## config.mk

```make
export PLATFORM = ihp-sg13g2
export DESIGN_NAME = wb_arbiter
export DESIGN_NICKNAME = d
export VERILOG_FILES = /design/src/rtl/wb_arbiter.sv
export SDC_FILE = /design/constraint.sdc
export NUM_CORES = 1
export LEC_CHECK = 0
export BUFFER_PORTS_ARGS = -buffer_cell sg13g2_buf_1
export CORE_AREA = 18 18 81 84
export DETAILED_ROUTE_END_ITERATION = 10
export DIE_AREA = 0 0 99 102
export PLACE_DENSITY = 0.62
export SLEW_MARGIN = 20
export SYNTH_ARGS = -nofsm -noshare
export SYNTH_HDL_FRONTEND = slang
export SYNTH_SLANG_ARGS = --single-unit
```

## constraint.sdc

```tcl
create_clock -name clk_i -period 0.8 [get_ports clk_i]
set_input_delay 0.08 -clock clk_i [delete_from_list [all_inputs] [get_ports clk_i]]
set_output_delay 0.08 -clock clk_i [all_outputs]
set_load 0.05 [all_outputs]
```

## src/rtl/wb_arbiter.sv

```systemverilog
// Two-master Wishbone round-robin arbiter onto one shared bus.
// Optional ack timeout enabled by defining WB_ARBITER_TIMEOUT_EN.
module wb_arbiter #(
    parameter int AddrW         = 4,
    parameter int DataW         = 8,
    parameter int TimeoutCycles = 255
) (
    input  logic             clk_i,
    input  logic             rst_i,
    input  logic             m0_wb_we_i,
    input  logic [AddrW-1:0] m0_wb_adr_i,
    input  logic [DataW-1:0] m0_wb_dat_i,
    input  logic             m0_wb_stb_i,
    output logic [DataW-1:0] m0_wb_dat_o,
    output logic             m0_wb_ack_o,
    input  logic             m1_wb_we_i,
    input  logic [AddrW-1:0] m1_wb_adr_i,
    input  logic [DataW-1:0] m1_wb_dat_i,
    input  logic             m1_wb_stb_i,
    output logic [DataW-1:0] m1_wb_dat_o,
    output logic             m1_wb_ack_o,
    output logic             s_wb_we_o,
    output logic [AddrW-1:0] s_wb_adr_o,
    output logic [DataW-1:0] s_wb_dat_o,
    output logic             s_wb_stb_o,
    input  logic [DataW-1:0] s_wb_dat_i,
    input  logic             s_wb_ack_i,
    output logic [1:0]       grant_o,
    output logic             timeout_o
);

    typedef enum logic {IDLE, BUSY} state_t;

    localparam logic [15:0] CntLast = 16'(TimeoutCycles - 1);

    state_t     state_reg, state_next;
    logic [1:0] grant_reg, grant_next;
    logic       last_reg, last_next;   // 1: m1 was served last

    logic             busy;
    logic             sel;
    logic             g_stb;
    logic             g_we;
    logic [AddrW-1:0] g_adr;
    logic [DataW-1:0] g_dat;
    logic             done_ack;
    logic             expire;
    logic [1:0]       m_ack;
    logic [DataW-1:0] m_dat [2];

    assign busy  = (state_reg == BUSY);
    assign sel   = grant_reg[1];
    assign g_stb = sel ? m1_wb_stb_i : m0_wb_stb_i;
    assign g_we  = sel ? m1_wb_we_i  : m0_wb_we_i;
    assign g_adr = sel ? m1_wb_adr_i : m0_wb_adr_i;
    assign g_dat = sel ? m1_wb_dat_i : m0_wb_dat_i;

    // A dropped strobe is an abort, so an ack in that cycle is not delivered.
    assign done_ack = busy & g_stb & s_wb_ack_i;

`ifdef WB_ARBITER_TIMEOUT_EN
    logic [15:0] cnt_reg;
    logic        tflag_reg;

    assign expire    = busy & g_stb & ~s_wb_ack_i & (cnt_reg == CntLast);
    assign timeout_o = tflag_reg;

    always_ff @(posedge clk_i) begin
        if (rst_i) begin
            cnt_reg   <= '0;
            tflag_reg <= 1'b0;
        end else begin
            if (!busy) begin
                cnt_reg <= '0;
            end else if (!s_wb_ack_i) begin
                cnt_reg <= cnt_reg + 16'd1;
            end
            if (expire) begin
                tflag_reg <= 1'b1;
            end
        end
    end
`else
    logic unused_timeout;

    assign expire         = 1'b0;
    assign timeout_o      = 1'b0;
    assign unused_timeout = ^CntLast;
`endif

    always_ff @(posedge clk_i) begin
        if (rst_i) begin
            state_reg <= IDLE;
            grant_reg <= 2'b00;
            last_reg  <= 1'b1;
        end else begin
            state_reg <= state_next;
            grant_reg <= grant_next;
            last_reg  <= last_next;
        end
    end

    always_comb begin
        state_next = state_reg;
        grant_next = grant_reg;
        last_next  = last_reg;
        case (state_reg)
            IDLE: begin
                if (m0_wb_stb_i || m1_wb_stb_i) begin
                    state_next = BUSY;
                    if (m0_wb_stb_i && m1_wb_stb_i) begin
                        grant_next = last_reg ? 2'b01 : 2'b10;
                    end else begin
                        grant_next = m0_wb_stb_i ? 2'b01 : 2'b10;
                    end
                end
            end
            BUSY: begin
                if (!g_stb) begin
                    state_next = IDLE;
                    grant_next = 2'b00;
                end else if (s_wb_ack_i || expire) begin
                    state_next = IDLE;
                    grant_next = 2'b00;
                    last_next  = sel;
                end
            end
            default: begin
                state_next = IDLE;
                grant_next = 2'b00;
            end
        endcase
    end

    assign s_wb_stb_o = busy & g_stb & ~expire;
    assign s_wb_we_o  = busy & g_we;
    assign s_wb_adr_o = busy ? g_adr : '0;
    assign s_wb_dat_o = busy ? g_dat : '0;
    assign grant_o    = grant_reg;

    // A forced termination acks the owner with zero data.
    for (genvar gi = 0; gi < 2; gi++) begin : g_master
        assign m_ack[gi] = (done_ack | expire) & grant_reg[gi];
        assign m_dat[gi] = (done_ack & grant_reg[gi]) ? s_wb_dat_i : '0;
    end

    assign m0_wb_ack_o = m_ack[0];
    assign m1_wb_ack_o = m_ack[1];
    assign m0_wb_dat_o = m_dat[0];
    assign m1_wb_dat_o = m_dat[1];

endmodule

```

==> flow_summary.json, run 1 <==
{
  "grt_pass1_vias": 804,
  "combPwrFrac": 0.518,
  "gp_congestion": 0.512,
  "switching_share": 0.309,
  "path_buf_inv": 4,
  "worst_slack_ns": -0.259,
  "via_per_inst": 4.83,
  "peakVddDrop_mv": 7.28,
  "drc": 0,
  "end_kind": "output port",
  "hold_buffers": 0,
  "synthTopCellsByArea": "and2_1 (26%), mux2_1 (24%), dfrbpq_1 (19%), buf_16 (4.3%), o21ai_1 (4.3%)",
  "area_delta_synth_final_pct": 138,
  "synth_comb_area_leader": "simple AND/OR/NAND/NOR gates",
  "yosysTopAreaCellShare": 0.259,
  "drtPass1Iterations": 4,
  "cp_cell_sequence": "buf_2 > buf_8 > and4_2 > buf_8 > and2_2 > buf_8",
  "final_min_period_over_clock_period": 1.32,
  "htreeDepth": 1,
  "yosysUniqueCellTypes": 20,
  "layout-drive-gt1-share": 0.469,
  "tns_ns": -6.82,
  "hold_ws_ns": 0.132,
  "grt_overflow_total": 0,
  "crit_arrival_ns": 0.98,
  "synth.most_common_cell": "and2_1",
  "grt_max_degree": 9,
  "dpl_cell_area_sq_mm": 0.00223,
  "ys.flop_type": "dfrbpq_1",
  "worstSkewPairLatency_ns": 0.14,
  "yosysTopAreaCell": "and2_1",
  "routed_wl_microns": 4420,
  "final_util": 0.624,
  "fin_skew_ns": 0.00237,
  "slowest_stage": "dfrbpq_2",
  "critPathMaxStageDelay_ns": 0.19,
  "syn_inst": 79,
  "slew_viol_final": 0,
  "max-clock-path-buffers": 2,
  "multi_input_area_sq_um": 778,
  "antenna_cells": 0,
  "synth_simple_gate_area_frac": 0.364,
  "crit_family": "buffers and inverters",
  "dp_cells": 164,
  "finalSetupViolations": 33,
  "crit_start": "grant_o[1]",
  "p_leak_nw": 132,
  "fillers": 208,
  "seqCellArea_sq_um": 200,
  "path_max_fanout": 8,
  "worstMarginPinSlew_ns": 0.223,
  "slew_headroom": 0.911,
  "cts.sinks": 4,
  "cts_made_buffers": 3,
  "power.density_mw_per_mm2": 358,
  "yosysWarnings": 1,
  "synthMuxAreaShare": 0.242,
  "core_sq_mm": 0.00401,
  "die-height_microns": 102,
  "drv_fanout": 0,
  "rows": 17,
  "drtIter0Drc": 40,
  "min_period_ns": 1.06,
  "hold_class": "in -> reg",
  "antenna_found_initial": 0,
  "avgSynthCellArea_sq_um": 13.3,
  "final_area_sq_mm": 0.00250,
  "ys_top_cells_by_count": "and2_1 (30), mux2_1 (14), o21ai_1 (5)",
  "r2r_slack_ns": -0.02,
  "cts_root_buf": "buf_2",
  "route.metal4.wl_microns": 60,
  "chipWidth_microns": 99,
  "wl_per_cell_microns": 25.3,
  "wl_metal3_microns": 1050,
  "syn-cell-area_sq_mm": 0.00105,
  "ys_ff_latch": 4,
  "layoutNonFillerInstCount": 175,
  "p_int_mw": 0.619,
  "vias": 845,
  "cap_viol_max_count": 0,
  "r2r_start": "grant_o[1]",
  "switchingPower_mw": 0.277,
  "startpoint_type": "register",
  "cpMostUsedCell": "buf_8",
  "hpwl_microns": 3820,
  "power_frac_seq": 0.321,
  "clk_pin_slew_ns": 0.03,
  "postRouteAntennaNets": 0,
  "grt_first_pass_wirelength_microns": 6370,
  "taps": 0,
  "die_area_sq_mm": 0.0101,
  "metal2_length_microns": 3310,
  "critPathRequiredTime_ns": 0.72,
  "clock.fmax_ghz": 0.944,
  "cts_tree": "done",
  "hp-start": "rst_i",
  "ys_seq_area_frac": 0.187,
  "synth_compound_area_frac": 0.0811,
  "status": "finished, violations left",
  "crit_type": "reg -> out",
  "start_util": 0.262,
  "io_pins": 74,
  "largest_reg_flops": 2,
  "port_buffers": 72,
  "violations": "setup timing",
  "rsz0062_at_grt": "true",
  "nNetsFinal": 215,
  "track_usage": 0.0614,
  "synthXorXnorAreaFrac": 0,
  "hold_viol": 0,
  "p_clk_frac": 0.161
}
## power groups by stage
stage                     registers (mW)  clock network (mW)  logic, mW
after floorplan                    0.298                   0      0.212
after global placement             0.288                   0      0.403
after detailed placement           0.288                   0      0.411
after CTS                          0.286               0.146      0.439
after global routing               0.289               0.165      0.487
final                              0.287               0.145      0.464
## cell usage in the layout (no fill, tap or decap), types with 3 or more instances in the layout
| master | count |
|---|---|
| tiehi | 4 |
| buf_16 | 3 |
| buf_1 | 50 |
| o21ai_1 | 5 |
| and2_2 | 27 |
| buf_2 | 9 |
| mux2_1 | 14 |
| and2_1 | 4 |
| buf_8 | 38 |
## through the flow
step	setup slack, ns	total power, mW
detailed placement	-0.0960	0.699
CTS	-0.251	0.870
floorplan	-0.267	0.510
global placement	-0.0770	0.690
finish	-0.259	0.896
global route	-0.317	0.941
## layout make-up
cell class	instances	area share
sequential	4	0.0798
timing repair buffer	96	0.577
multi-input combinational	64	0.311
tie	5	0.0145
inverter	2	0.00435
clock buffer	4	0.0138
## path summary, 6_finish.rpt
kind,to,depth (start not counted)
hold reg to reg,last_reg,2
setup reg to reg,last_reg,6
hold / removal,busy,2
setup / recovery,m1_wb_dat_o[2],6
## worst register-to-register path: cells and delay by family, from the launching register on
family | cells | stage delay, ns
and+or+nand+nor | 2 | 0.22
DFF | 1 | 0.19
buffers and inverters | 3 | 0.26
AOI/OAI and AO/OA | 1 | 0.03
## kinds of logic after synthesis
family | after synthesis
simple gates | 41
mux | 14
compound gates | 9
flops | 4
buf+inv | 9
other cells | 2
## layer usage
layer   global-route usage  up-vias  share of wire
Metal4                   0        0          0.014
Metal2               0.196      379           0.75
Metal3              0.0639       19           0.24
Metal5                   0        -              0
Metal1                   -      447              -
## timing repair
action	4_1_cts	5_1_grt
resized for setup	14	12
pin swaps	1	5
endpoints found under the setup margin	34	37
setup buffers	5	3
No activity file was read; power rests on OpenSTA's default activity.
==> run 2: changes to the inputs <==
--- a/config.mk
+++ b/config.mk
@@ -5,11 +5,12 @@
 export SDC_FILE = /design/constraint.sdc
 export NUM_CORES = 1
 export LEC_CHECK = 0
+export ABC_AREA = 1
 export BUFFER_PORTS_ARGS = -buffer_cell sg13g2_buf_1
 export CORE_AREA = 18 18 81 84
 export DETAILED_ROUTE_END_ITERATION = 10
 export DIE_AREA = 0 0 99 102
-export PLACE_DENSITY = 0.62
+export PLACE_DENSITY = 0.61
 export SLEW_MARGIN = 20
 export SYNTH_ARGS = -nofsm -noshare
 export SYNTH_HDL_FRONTEND = slang
==> run 2 against run 1 <==
Against the previous run:
- the run still ends with setup timing unresolved
- non-clock buffer count fell by 1
- clock power increased by 3%
- global-route usage increased by 0.15 points
- clock skew increased by 0.0019 ns
- combinational power up 13%
- synthesized cell count is 30% higher
- power up 7.4%
- critical endpoint is now m0_wb_dat_o[5]
- largest power group unchanged
==> flow_summary.json, run 2 <==
{
  "port_buffers": 72,
  "reg2reg_depth": 7,
  "grt_overflow_total": 0,
  "reg2reg_to": "last_reg",
  "syn_inst": 103,
  "tns_ns": -7.12,
  "ys_seq_area_frac": 0.197,
  "drtIter0Drc": 42,
  "cts_root_buf": "buf_2",
  "drtPass1Iterations": 4,
  "layout-drive-gt1-share": 0.439,
  "clock.fmax_ghz": 0.925,
  "cap_viol_max_count": 0,
  "yosysTopAreaCellShare": 0.197,
  "rows": 17,
  "yosysTopAreaCell": "dfrbpq_1",
  "avgSynthCellArea_sq_um": 9.65,
  "p_leak_nw": 126,
  "crit_family": "simple AND/OR/NAND/NOR gates",
  "routed_wl_microns": 4550,
  "hold_end": "busy",
  "fin_skew_ns": 0.00424,
  "hold_buffers": 0,
  "grt_util_metal3": 0.103,
  "htreeDepth": 1,
  "cts_tree": "done",
  "wl_per_cell_microns": 23.0,
  "cpMostUsedCell": "nor2_2",
  "yosysWarnings": 1,
  "worst_slack_ns": -0.281,
  "violations": "setup timing",
  "grt-busiest-layer": "Metal2",
  "area_delta_synth_final_pct": 159,
  "drc": 0,
  "startpoint_type": "register",
  "antenna_cells": 0,
  "synth.most_common_cell": "inv_1",
  "syn-cell-area_sq_um": 994,
  "antenna_found_initial": 0,
  "synthTopCellsByArea": "dfrbpq_1 (20%), a21oi_1 (16%), inv_1 (14%), o21ai_1 (13%), nor2_2 (8.8%)",
  "r2r_start": "grant_o[1]",
  "ys_ff_latch": 4,
  "final_min_period_over_clock_period": 1.35,
  "slew_viol_final": 0,
  "layout_common_cells": "buf_1 (52), buf_8 (35), inv_1 (25)",
  "nNetsFinal": 238,
  "path_max_fanout": 8,
  "hold_viol": 0,
  "grt_max_degree": 9,
  "hold_ws_ns": 0.119,
  "hold_class": "in -> reg",
  "chipWidth_microns": 99,
  "hold-path-cell-count": 2,
  "io_pins": 74,
  "slowest_stage": "dfrbpq_2",
  "gr-usage-metal4": 0,
  "crit_arrival_ns": 1.00,
  "postRouteAntennaNets": 0,
  "status": "finished, violations left",
  "rsz0062_at_grt": "true",
  "hp-start": "rst_i",
  "vias": 903,
  "slew_headroom": 0.909,
  "final_common_cell": "buf_1",
  "largest_reg_flops": 2,
  "taps": 0,
  "path_buf_inv": 3,
  "peakVddDrop_mv": 6.66,
  "start_util": 0.248,
  "critPathMaxStageDelay_ns": 0.20,
  "max-clock-path-buffers": 2,
  "grt_first_pass_wirelength_microns": 6850,
  "worstMarginPinSlew_ns": 0.229,
  "drv_fanout": 0,
  "gp_congestion": 0.595,
  "cts.sinks": 4,
  "hpwl_microns": 4020,
  "cts_made_buffers": 3,
  "worstSkewPairLatency_ns": 0.14,
  "crit_type": "reg -> out",
  "die_area_sq_mm": 0.0101,
  "track_usage": 0.0629,
  "yosysUniqueCellTypes": 18,
  "r2r_slack_ns": -0.08,
  "die-height_microns": 102,
  "clk_pin_slew_ns": 0.04,
  "ys.flop_type": "dfrbpq_1",
  "grt_pass1_vias": 949,
  "ys_top_cells_by_count": "inv_1 (26), a21oi_1 (18), o21ai_1 (14)",
  "finalSetupViolations": 34,
  "grt.metal2_usage": 0.153,
  "via_per_inst": 4.56,
  "cp_cell_sequence": "nor2_2 > nor2b_2 > and2_2 > nand3_1 > buf_4 > buf_16 > nor2_2 > buf_8",
  "power.density_mw_per_mm2": 373,
  "end_kind": "output port",
  "critPathRequiredTime_ns": 0.72,
  "core_sq_mm": 0.00401,
  "min_period_ns": 1.08
}
-- run 2: changes by cell type in the layout (fill, tap and decap cells not counted), sizes merged, moves of 2 or more --
cell,previous run,this run
and2,31,1
nand3,0,3
o21ai,5,14
a21oi,2,18
mux2,14,0
inv,2,27
a22oi,2,0
nand2,1,7
nor2,3,17
-- run 2: cell type report --
class                           count  area, sq um
Clock buffer                        4         34.5
Fill cell                         205         1430
Inverter                           27          154
Multi-Input combinational cell     63          693
Sequential cell                     4          198
Tie cell                            5         36.3
Timing Repair Buffer               95         1460
-- run 2: kinds of logic (layout without fill, tap and decap cells) --
| family | Yosys count | after routing | share of synthesized area |
|---|---|---|---|
| compound gates | 32 | 32 | 0.292 |
| buf+inv | 34 | 126 | 0.219 |
| flops | 4 | 4 | 0.197 |
| other cells | 2 | 5 | 0.0146 |
| simple gates | 31 | 31 | 0.277 |
-- run 2: worst max-delay path by stage --
stage | endpoint | from | slack, ns | cells after the start
after global placement | m1_wb_dat_o[6] | grant_o[1] | -0.09 | 7
after detailed placement | m1_wb_dat_o[0] | grant_o[1] | -0.16 | 7
after global routing | m0_wb_dat_o[4] | busy | -0.36 | 7
after CTS | m0_wb_dat_o[5] | busy | -0.26 | 7
after floorplan | m0_wb_dat_o[0] | grant_o[1] | -0.25 | 6
final | m0_wb_dat_o[5] | grant_o[1] | -0.28 | 8
-- run 2: layer usage --
metal	routed length (microns)	up-vias
Metal3	2240	6
Metal1	-	499
Metal5	0	-
Metal4	24	0
Metal2	2280	398
-- run 2: report_power, final --
part / switching (mW) / internal [mW] / total, mW
logic: 0.274 / 0.252 / 0.525
registers: 0.00578 / 0.281 / 0.287
clock network: 0.0621 / 0.0874 / 0.150
-- run 2: what timing repair did --
action	in CTS	in global routing
hold endpoints to repair	0	0
gates resized for setup	13	15
setup endpoints to repair	34	37
pin swaps	3	2
setup buffers	5	4
-- run 2: through the flow --
stage | cell area (sq um) | utilization | setup slack, ns | std cells | total power, mW
after floorplan | 1130 | - | -0.252 | 106 | 0.519
after global placement | 2250 | 0.561 | -0.0940 | 187 | 0.724
after detailed placement | 2250 | 0.561 | -0.157 | 187 | 0.735
after CTS | 2400 | 0.599 | -0.263 | 195 | 0.900
after global routing | 2580 | 0.643 | -0.361 | 198 | 1.01
final | 2580 | 0.643 | -0.281 | 198 | 0.962
-- run 2: worst register-to-register path: stages, from the launching register on --
cell	delay, ns
dfrbpq_2	0.20
nor2_2	0.04
nor2b_2	0.06
and2_2	0.11
nand3_1	0.13
buf_1	0.12
buf_1	0.07
nand2_1	0.03
